<file path="src/rtl/rr_decode_arbiter.sv">
// rtl/rr_decode_arbiter.sv - four-way round-robin arbiter for a shared 2-to-4 decoder (optional hold timeout: RRA_TIMEOUT_EN)
module rr_decode_arbiter #(
    parameter int MAX_HOLD = 8
) (
    input  logic       clk,
    input  logic       rst,
    input  logic [3:0] req,
    input  logic       done,
    output logic [3:0] gnt,
    output logic [1:0] gnt_id,
    output logic       busy,
    output logic       timeout
);

    typedef enum logic {
        IDLE  = 1'b0,
        GRANT = 1'b1
    } state_t;

    state_t     state;
    state_t     state_next;
    logic [1:0] ptr;
    logic [1:0] ptr_next;
    logic [1:0] gnt_id_next;
    logic       busy_next;
    logic       timeout_next;
    logic [3:0] gnt_next;
    logic [1:0] sel;
    logic       hit;
    logic       release_req;
    logic       expire;

    // A hold limit outside 2..255 cannot be represented by the 8-bit hold counter.
    if (MAX_HOLD < 2 || MAX_HOLD > 255) begin : g_bad_max_hold
        $error("rr_decode_arbiter: MAX_HOLD must be in 2..255");
    end

`ifdef RRA_TIMEOUT_EN
    logic [7:0] hold_cnt;

    // Hold counter: parked at zero while idle so every new grant starts from zero.
    always_ff @(posedge clk) begin
        if (rst) begin
            hold_cnt <= 8'd0;
        end else if (state == GRANT) begin
            hold_cnt <= hold_cnt + 8'd1;
        end else begin
            hold_cnt <= 8'd0;
        end
    end

    assign expire = (hold_cnt == 8'(MAX_HOLD - 1));
`else
    assign expire = 1'b0;
`endif

    // Owner gives the decoder back by strobing done or dropping its own request.
    assign release_req = done || !req[gnt_id];

    // Round-robin scan starting at ptr; the lowest offset with a request wins.
    always_comb begin
        hit = 1'b0;
        sel = ptr;
        for (int k = 3; k >= 0; k--) begin
            if (req[ptr + 2'(k)]) begin
                hit = 1'b1;
                sel = ptr + 2'(k);
            end
        end
    end

    // Next-state and next registered outputs; defaults hold the current values.
    always_comb begin
        state_next   = state;
        ptr_next     = ptr;
        gnt_id_next  = gnt_id;
        busy_next    = busy;
        timeout_next = 1'b0;
        case (state)
            IDLE: begin
                if (hit) begin
                    state_next  = GRANT;
                    gnt_id_next = sel;
                    busy_next   = 1'b1;
                    ptr_next    = sel + 2'd1;
                end else begin
                    gnt_id_next = 2'd0;
                    busy_next   = 1'b0;
                end
            end
            GRANT: begin
                // A normal release on the expiry cycle takes priority, so no timeout pulse.
                if (release_req) begin
                    state_next  = IDLE;
                    gnt_id_next = 2'd0;
                    busy_next   = 1'b0;
                end else if (expire) begin
                    state_next   = IDLE;
                    gnt_id_next  = 2'd0;
                    busy_next    = 1'b0;
                    timeout_next = 1'b1;
                end
            end
            default: begin
                state_next  = IDLE;
                gnt_id_next = 2'd0;
                busy_next   = 1'b0;
            end
        endcase
        gnt_next = busy_next ? (4'b0001 << gnt_id_next) : 4'b0000;
    end

    // State, pointer and output registers.
    always_ff @(posedge clk) begin
        if (rst) begin
            state   <= IDLE;
            ptr     <= 2'd0;
            gnt     <= 4'b0000;
            gnt_id  <= 2'd0;
            busy    <= 1'b0;
            timeout <= 1'b0;
        end else begin
            state   <= state_next;
            ptr     <= ptr_next;
            gnt     <= gnt_next;
            gnt_id  <= gnt_id_next;
            busy    <= busy_next;
            timeout <= timeout_next;
        end
    end

endmodule
</file>
<file path="config.mk">
export PLATFORM = ihp-sg13g2
export DESIGN_NAME = rr_decode_arbiter
export DESIGN_NICKNAME = d
export VERILOG_FILES = /design/src/rtl/rr_decode_arbiter.sv
export SDC_FILE = /design/constraint.sdc
export NUM_CORES = 1
export LEC_CHECK = 0
export BUFFER_PORTS_ARGS = -buffer_cell sg13g2_buf_2
export CAP_MARGIN = 10
export CORE_AREA = 18 18 81 84
export CTS_BUF_LIST = sg13g2_buf_4 sg13g2_buf_8 sg13g2_buf_16
export DETAILED_ROUTE_END_ITERATION = 6
export DIE_AREA = 0 0 99 102
export GPL_TIMING_DRIVEN = 0
export HOLD_SLACK_MARGIN = 0.06
export RECOVER_POWER = 100
export SLEW_MARGIN = 20
export SYNTH_ARGS = -nofsm -noshare
export SYNTH_HDL_FRONTEND = slang
export SYNTH_SLANG_ARGS = --single-unit
</file>
<file path="constraint.sdc">
create_clock -name clk -period 1.5 [get_ports clk]
set_input_delay 0 -clock clk [delete_from_list [all_inputs] [get_ports clk]]
set_output_delay 0 -clock clk [all_outputs]
set_load 0.05 [all_outputs]
</file>
==> impl_metrics.csv, run 1 <==
group,metric,value,unit
run_status,status,"completed",
route,antenna_left,0,
route,wl_metal3,647,um
cts,cts_made_buffers,3,
timing,fmax,832,MHz
cts,clk_pin_slew,0.04,ns
synth,synth-seq-cells,10,
die,start_util,24.1,%
global_route,antenna_found_initial,0,
route,wirelength,1770,um
placed_design,dp_cells,82,
global_route,grt_pass1_wl,2940,um
cts,cts_sinks,10,
cts,clock_latency,0.17,ns
timing,worstMarginPinSlew,0.271,ns
die,core,4010,um^2
timing,fin_crit_sh,80.2,%
synth,synth_cell_types,23,
timing,holdWs,0.196,ns
timing,skew,0.00124,ns
cells_and_area,post-route-util,29.8,%
die,die_area,10100,um^2
critical_path,crit_required,1.55,ns
route,drcViolationCount,0,
die,tap_cells,0,
synth,syn_area,967,um^2
die,pin_count,15,
die,fp.dieH,102,um
synth,seq_area_frac_synth,50.7,%
cells_and_area,area_delta_synth_final,23.6,%
cells_and_area,drive_above_1_share,12.8,%
critical_path,startpoint_type,"register",
placed_design,gp_congestion,0.452,
synth,yosysTopAreaCell,"dfrbpq_1",
cts,cts_setup_buffers,0,
synth,synth_top_cell_area_share,50.7,%
power_and_ir_drop,p_per_area,552,nW/um^2
die,num_rows,17,
timing,hold_violations,0,
cts,cts_max_path_buffers,2,
synth,yosys.cell_count.top_type,"dfrbpq_1",
timing,fin_ws,0.298,ns
route,viasPerCell,5.30,
hold_path,hp-class,"primary input to register",
timing,min_period,1.20,ns
cells_and_area,finalNetCount,95,
cts,cts-root-buf,"buf_4",
flow_run,maxCapViolations,0,
synth,ys.flop_type,"dfrbpq_1",
timing,finalSetupViolCount,0,
synth,synthTopCellsByCount,"dfrbpq_1 (10), o21ai_1 (7), nand2b_1 (6), nor2_1 (6), a21oi_1 (4)",
critical_path,crit_fanout,5,
placed_design,io_buffers,13,
critical_path,crit_type,"register to register",
synth,syn_inst,59,
timing,rsz0062_at_grt,"no",
cts,post_cts_resized,0,
synth,synthTopCellsByArea,"dfrbpq_1 (51%), o21ai_1 (6.6%), nand2b_1 (5.6%)",
route,wl_per_cell,20.6,um
cells_and_area,instances_no_fill,86,
cts,postCtsHoldBufs,1,
placed_design,place_ws,0.350,ns
cells_and_area,antenna-diode-count,0,
route,metal4_length,65,um
route,wl_metal2,1060,um
placed_design,dp_hpwl,1480,um
global_route,grt_max_degree,9,
power_and_ir_drop,ir_worst_vdd,1.44,mV
timing,finalSetupTns,0,ns
critical_path,end_kind,"register",
synth,avgSynthCellArea,16.4,um^2
global_route,grt_overflow_total,0,
cts,tritoncts,"built",
die,die_w,99,um
route,drt_first_iter_violations,70,
synth,synth_warnings,1,
timing,relSlewSlack,89.2,%
power_and_ir_drop,power.leakage,178,nW
global_route,grt_pass1_vias,484,
critical_path,cp.arrival,1.25,ns
route,firstDrtPassIters,4,
cts,htree_levels,1,
timing,drv_fanout,0,
timing,slew_viol_final,0,
route,vias,456,
global_route,grtUsageTotal,2.67,%
[cells by family after synthesis]
group | synth area share (%)
xor gates and xnor gates | 1.50
DFF | 50.7
AOI/OAI and AO/OA | 19.7
muxes | 1.88
and+or+nand+nor | 22.3
other | 1.50
buffers and inverters | 2.44
[cells in the final DEF, fill, tap and decap left out, types with 2 or more instances in the layout]
cell type | Yosys | final
and4_1 | 2 | 2
inv_1 | 3 | 3
a21oi_1 | 4 | 5
nor3_1 | 2 | 2
buf_1 | 1 | 9
nand2b_1 | 6 | 6
buf_2 | 0 | 6
nor2b_1 | 2 | 3
o21ai_1 | 7 | 7
nor2_1 | 6 | 6
a21o_1 | 2 | 2
buf_4 | 0 | 3
tiehi | 1 | 10
dfrbpq_1 | 10 | 10
a22oi_1 | 2 | 2
[routing by layer]
layer / share of wire [%] / GRT usage, % / up-vias
Metal4: 3.7 / 0.141 / 0
Metal1: - / - / 257
Metal3: 36 / 3.27 / 10
Metal5: 0 / 0 / -
Metal2: 60 / 7.76 / 189
[stage by stage]
stage          cell area [um^2]  power (W)
2_1_floorplan              1030   0.000501
3_3_place_gp               1150   0.000535
3_5_place_dp               1160   0.000540
4_1_cts                    1220   0.000671
5_1_grt                    1200   0.000693
6_report                   1200   0.000661
[layout make-up]
cell class | instances | area [um^2]
Tie cell | 11 | 79.8
Multi-Input combinational cell | 43 | 430
Fill cell | 289 | 2810
Inverter | 3 | 16.3
Timing Repair Buffer | 15 | 129
Sequential cell | 10 | 490
Buffer | 1 | 7.26
Clock buffer | 3 | 43.5
[sequential cells by signal (all words and copies together), names as in the netlist]
| signal | cells |
|---|---|
| busy | 1 |
| gnt_id | 2 |
| ptr | 2 |
| state | 1 |
| gnt | 4 |
[power breakdown]
| part | switching, W | internal, W | total, W |
|---|---|---|---|
| sequential | 0.0000130 | 0.000395 | 0.000408 |
| combinational | 0.0000808 | 0.0000432 | 0.000124 |
| clock | 0.0000553 | 0.0000733 | 0.000129 |
| total | 0.000149 | 0.000511 | 0.000661 |
[final timing paths]
check / start / end / slack [ns] / cells past startpoint
setup / recovery: gnt_id[0] / gnt[0] / 0.30 / 5
hold / removal: done / gnt_id[1] / 0.20 / 6
setup reg to reg: gnt_id[0] / gnt[0] / 0.30 / 5
hold reg to reg: state / state / 0.38 / 3
[worst max-delay path: stages, from the launching register on]
cell and delay [ns]:
dfrbpq_1 0.23, mux2_1 0.19, o21ai_1 0.13, a21oi_1 0.11, a22oi_1 0.22, and4_1 0.20
(Power assumes the default switching activity.)
==> run 2, diff against run 1 <==
- clock period: 1.5 -> 1.3 ns (I/O delays scaled with it)
==> run 2 against run 1 <==
  * Setup slack lost 0.17 ns
  * Combinational power grew 16%
  * Non-clock buffer count is the same
  * First-iteration DRC count shrank 26%
  * Cell count is the same
  * Critical path depth is the same
  * Critical path type unchanged
  * Largest cell class unchanged
==> impl_metrics.csv, run 2 (synthesis results as in run 1) <==
group,metric,value,unit
die,num_rows,17,
power_and_ir_drop,internal_power,0.000590,W
global_route,grt_pass1_wl,2940,um
power_and_ir_drop,switching_power,0.000173,W
cells_and_area,layout_common_cells,"dfrbpq_1 (10), tiehi (10), buf_1 (9), o21ai_1 (7)",
power_and_ir_drop,comb_power_share,18.9,%
run_status,status,"completed",
placed_design,dp_hpwl,1480,um
critical_path,crit_required,1.35,ns
die,core,4010,um^2
cts,tritoncts,"built",
timing,hold_violations,0,
critical_path,startpoint_type,"register",
cts,htree_levels,1,
critical_path,slowest_stage,"dfrbpq_1",
flow_run,maxCapViolations,0,
die,die_area,10100,um^2
cts,clk_pin_slew,0.04,ns
placed_design,gp_congestion,0.452,
critical_path,end_kind,"register",
route,wl_per_cell,20.7,um
global_route,grt_pass1_vias,484,
timing,drv_fanout,0,
hold_path,hp-class,"primary input to register",
power_and_ir_drop,swShare,22.6,%
cells_and_area,largest_register,"gnt",
cts,clock_latency,0.17,ns
timing,relSlewSlack,89.2,%
critical_path,crit_fanout,5,
route,viasPerCell,5.31,
placed_design,io_buffers,13,
cells_and_area,finalNetCount,95,
cts,cts-root-buf,"buf_4",
die,tap_cells,0,
cells_and_area,fillers,287,
cells_and_area,drive_above_1_share,14.0,%
die,pin_count,15,
global_route,antenna_found_initial,0,
power_and_ir_drop,pwr-share-clk,19.4,%
power_and_ir_drop,p_per_area,635,nW/um^2
timing,min_period,1.17,ns
critical_path,cp_num_buf_inv,0,
die,start_util,24.1,%
cts,cts_max_path_buffers,2,
timing,holdWs,0.187,ns
cts,cts_made_buffers,3,
cts,cts_sinks,10,
timing,skew,0.00124,ns
timing,finalSetupTns,0,ns
critical_path,cp.arrival,1.22,ns
critical_path,cp_top_family,"compound AO/OA/AOI/OAI gates",
route,vias,457,
cells_and_area,area_delta_synth_final,24.2,%
cells_and_area,largest_register_ffs,4,
power_and_ir_drop,pwr-share-seq,61.7,%
die,die_w,99,um
cells_and_area,reg.largest.list,"gnt x4, gnt_id x2, ptr x2",
critical_path,max_stage_delay,0.23,ns
timing,finalSetupViolCount,0,
route,drcViolationCount,0,
route,antenna_left,0,
global_route,grt_overflow_total,0,
timing,worstMarginPinSlew,0.271,ns
timing,rsz0062_at_grt,"no",
power_and_ir_drop,ir_worst_vdd,1.66,mV
route,firstDrtPassIters,4,
critical_path,path_cells,"mux2_1 -> o21ai_1 -> a21oi_2 -> a22oi_1 -> and4_1",
route,wirelength,1780,um
die,fp.dieH,102,um
timing,fmax,854,MHz
timing,fin_crit_sh,90.0,%
global_route,grt_max_degree,9,
power_and_ir_drop,power.leakage,178,nW
route,drt_first_iter_violations,52,
timing,slew_viol_final,0,
global_route,grtUsageTotal,2.67,%
critical_path,crit_type,"register to register",
cells_and_area,antenna-diode-count,0,
## run 2: changes by cell type in the layout (fill, tap and decap cells not counted)
cell / delta
a21oi_1: -1
a21oi_2: +1
## run 2: final timing paths
path | from | to | slack [ns] | cells after the start
worst min register to register | state | state | 0.38 | 3
worst max-delay path | gnt_id[0] | gnt[0] | 0.13 | 5
worst max register to register | gnt_id[0] | gnt[0] | 0.13 | 5
worst min-delay path | done | state | 0.19 | 6
## run 2: area by class of cell
cell class	instances	area [um^2]	area share, %
repair buffers	15	129	10.7
tie cells	11	79.8	6.65
inverters	3	16.3	1.36
flip-flops and latches	10	490	40.8
clock buffers	3	43.5	3.63
plain buffers	1	7.26	0.604
multi-input cells	43	435	36.3
## run 2: timing repair
| action | CTS | global route |
|---|---|---|
| gates resized for setup | 0 | 0 |
| setup buffers | 0 | 0 |
| hold buffers | 1 | 0 |
| hold endpoints to repair | 3 | 0 |
## run 2: worst register-to-register path: stages (launching register included)
cell and delay, ns:
dfrbpq_1 0.23, mux2_1 0.19, o21ai_1 0.15, a21oi_2 0.08, a22oi_1 0.20, and4_1 0.20
## run 2: metrics by stage
stage | util [%] | worst slack (ns) | power (W) | cell area [um^2] | instances
2_1_floorplan | - | 0.110 | 0.000578 | 1030 | 68
3_3_place_gp | 28.7 | 0.194 | 0.000617 | 1150 | 81
3_5_place_dp | 28.9 | 0.150 | 0.000623 | 1160 | 82
4_1_cts | 30.4 | 0.132 | 0.000774 | 1220 | 86
5_1_grt | 30.0 | 0.0490 | 0.000801 | 1200 | 86
6_report | 30.0 | 0.130 | 0.000763 | 1200 | 86
## run 2: power groups by stage
stage	Clock (W)	Sequential [W]	Combinational, W
after floorplan	0	0.000503	0.0000748
after global placement	0	0.000474	0.000143
after detailed placement	0	0.000476	0.000146
after CTS	0.000153	0.000472	0.000149
after global routing	0.000167	0.000474	0.000160
final	0.000148	0.000471	0.000144
## run 2: routing by layer
layer,share of wire (%),wire length [um],track usage [%]
Metal4,3.7,66,0.141
Metal3,37,651,3.27
Metal2,60,1060,7.76
Metal5,0,0,0
==> run 3, diff against run 2 <==
- CORE_AREA: 18 18 81 84 -> 17 17 80 83
- DIE_AREA: 0 0 99 102 -> 0 0 97 100
- SETUP_SLACK_MARGIN: default -> 0.4
==> run 3 against run 2 <==
  * Largest cell class unchanged
  * Highest routed layer unchanged
  * Setup slack improved by 0.082 ns
  * Clock power increased by 3%
  * Worst hold slack got worse by 0.024 ns
==> impl_metrics.csv, run 3 (synthesis results as in run 1) <==
group,metric,value,unit
run_status,status,"completed",
hold_path,whs_path_depth,6,
cells_and_area,finalNetCount,104,
route,wirelength,1900,um
critical_path,crit_type,"register to register",
cts,htree_levels,1,
placed_design,io_buffers,13,
global_route,grtUsagemetal3,3.84,%
timing,min_period,1.09,ns
critical_path,crit_fanout,5,
timing,relSlewSlack,91.2,%
hold_path,hp-class,"primary input to register",
cts,tritoncts,"built",
cells_and_area,largest_register,"gnt",
placed_design,dp_hpwl,1470,um
hold_path,min_from,"done",
cells_and_area,largest_register_ffs,4,
die,pin_count,15,
cts,cts_made_buffers,3,
global_route,grt_overflow_total,0,
timing,finalSetupTns,0,ns
route,vias,505,
power_and_ir_drop,power,0.000787,W
die,core,3770,um^2
placed_design,gp_congestion,0.446,
route,viasPerCell,5.26,
route,drcViolationCount,0,
critical_path,startpoint_type,"register",
cells_and_area,layout_commonest_cell,"buf_1",
route,firstDrtPassIters,2,
cts,clock_latency,0.17,ns
global_route,antenna_found_initial,0,
timing,fin_crit_sh,83.7,%
power_and_ir_drop,p_per_area,618,nW/um^2
global_route,use_metal4,0,%
die,tap_cells,0,
cells_and_area,antenna-diode-count,0,
die,die_area,9700,um^2
route,wl_per_cell,19.8,um
critical_path,crit_required,1.35,ns
cts,cts-root-buf,"buf_4",
timing,finalSetupViolCount,0,
cts,clk_pin_slew,0.04,ns
cells_and_area,layout_common_cells,"buf_1 (17), tiehi (10), dfrbpq_1 (9), o21ai_1 (7), buf_2 (7)",
critical_path,reg2regPathDepth,5,
global_route,grt_max_degree,9,
timing,hold_violations,0,
timing,skew,0.00258,ns
critical_path,end_kind,"register",
power_and_ir_drop,power.leakage,160,nW
critical_path,rr_startpoint,"gnt_id[0]",
cells_and_area,fillers,260,
cells_and_area,drive_above_1_share,14.6,%
route,drt_first_iter_violations,35,
cells_and_area,reg.largest.list,"gnt x4, gnt_id x2, ptr x2",
critical_path,cp.arrival,1.14,ns
die,fp.dieH,100,um
cts,cts_max_path_buffers,2,
power_and_ir_drop,ir_worst_vdd,2.45,mV
cells_and_area,regArea,492,um^2
timing,fmax,919,MHz
timing,rsz0062_at_grt,"yes",
flow_run,maxCapViolations,0,
timing,worstMarginPinSlew,0.222,ns
die,start_util,25.6,%
timing,drv_fanout,0,
global_route,busiest_layer,"Metal2",
critical_path,critPathLaunch,"gnt_id[0]",
die,num_rows,16,
global_route,grtUsagemetal2,8.47,%
route,antenna_left,0,
global_route,grt_pass1_wl,3050,um
global_route,grt_pass1_vias,508,
die,die_w,97,um
timing,slew_viol_final,0,
global_route,grtUsageTotal,2.90,%
cells_and_area,area_delta_synth_final,31.7,%
cells_and_area,post-route-util,33.8,%
cells_and_area,multi_input_area,434,um^2
cts,cts_sinks,10,
run 3: worst paths after layout:
path,to,slack [ns]
setup / recovery,gnt[0],0.21
hold reg to reg,state,0.38
hold / removal,state,0.16
setup reg to reg,gnt[0],0.21
run 3: final cells by class:
| class | count | share of cell area, % |
|---|---|---|
| plain buffers | 1 | 0.570 |
| clock buffers | 3 | 3.42 |
| clock inverters | 1 | 0.427 |
| inverters | 3 | 1.28 |
| multi-input cells | 43 | 34.0 |
| flip-flops and latches | 10 | 38.6 |
| tie cells | 11 | 6.27 |
| repair buffers | 24 | 15.4 |
run 3: per-stage QoR:
step	instances	setup slack, ns	hold WS, ns	area (um^2)
CTS	95	0.277	0.141	1300
global route	96	0.124	0.200	1270
floorplan	68	0.234	0.0558	1040
finish	96	0.212	0.163	1270
global placement	81	0.244	0.160	1160
detailed placement	82	0.208	0.159	1160
run 3: worst max-delay path: stages, from the launching register on:
cell      delay [ns]
dfrbpq_1        0.21
mux2_1          0.17
o21ai_1         0.11
a21oi_1         0.09
a22oi_1         0.20
and4_1          0.18
run 3: where the power goes:
part,internal (W),total (W),switching [W]
Sequential,0.000457,0.000468,0.0000113
Clock,0.0000869,0.000153,0.0000658
Combinational,0.0000624,0.000166,0.000104
run 3: repair_timing:
item | CTS | global route
endpoints found under the setup margin | 8 | 8
gates resized for setup | 2 | 0
pin swaps | 7 | 4
hold buffers | 1 | 0
endpoints found under the hold margin | 3 | 0
setup buffers | 8 | 1
run 3: per-layer routing:
| metal | routed length [um] | vias to the layer above |
|---|---|---|
| Metal5 | 0 | - |
| Metal4 | 17 | 0 |
| Metal3 | 727 | 10 |
| Metal2 | 1150 | 220 |
| Metal1 | - | 275 |
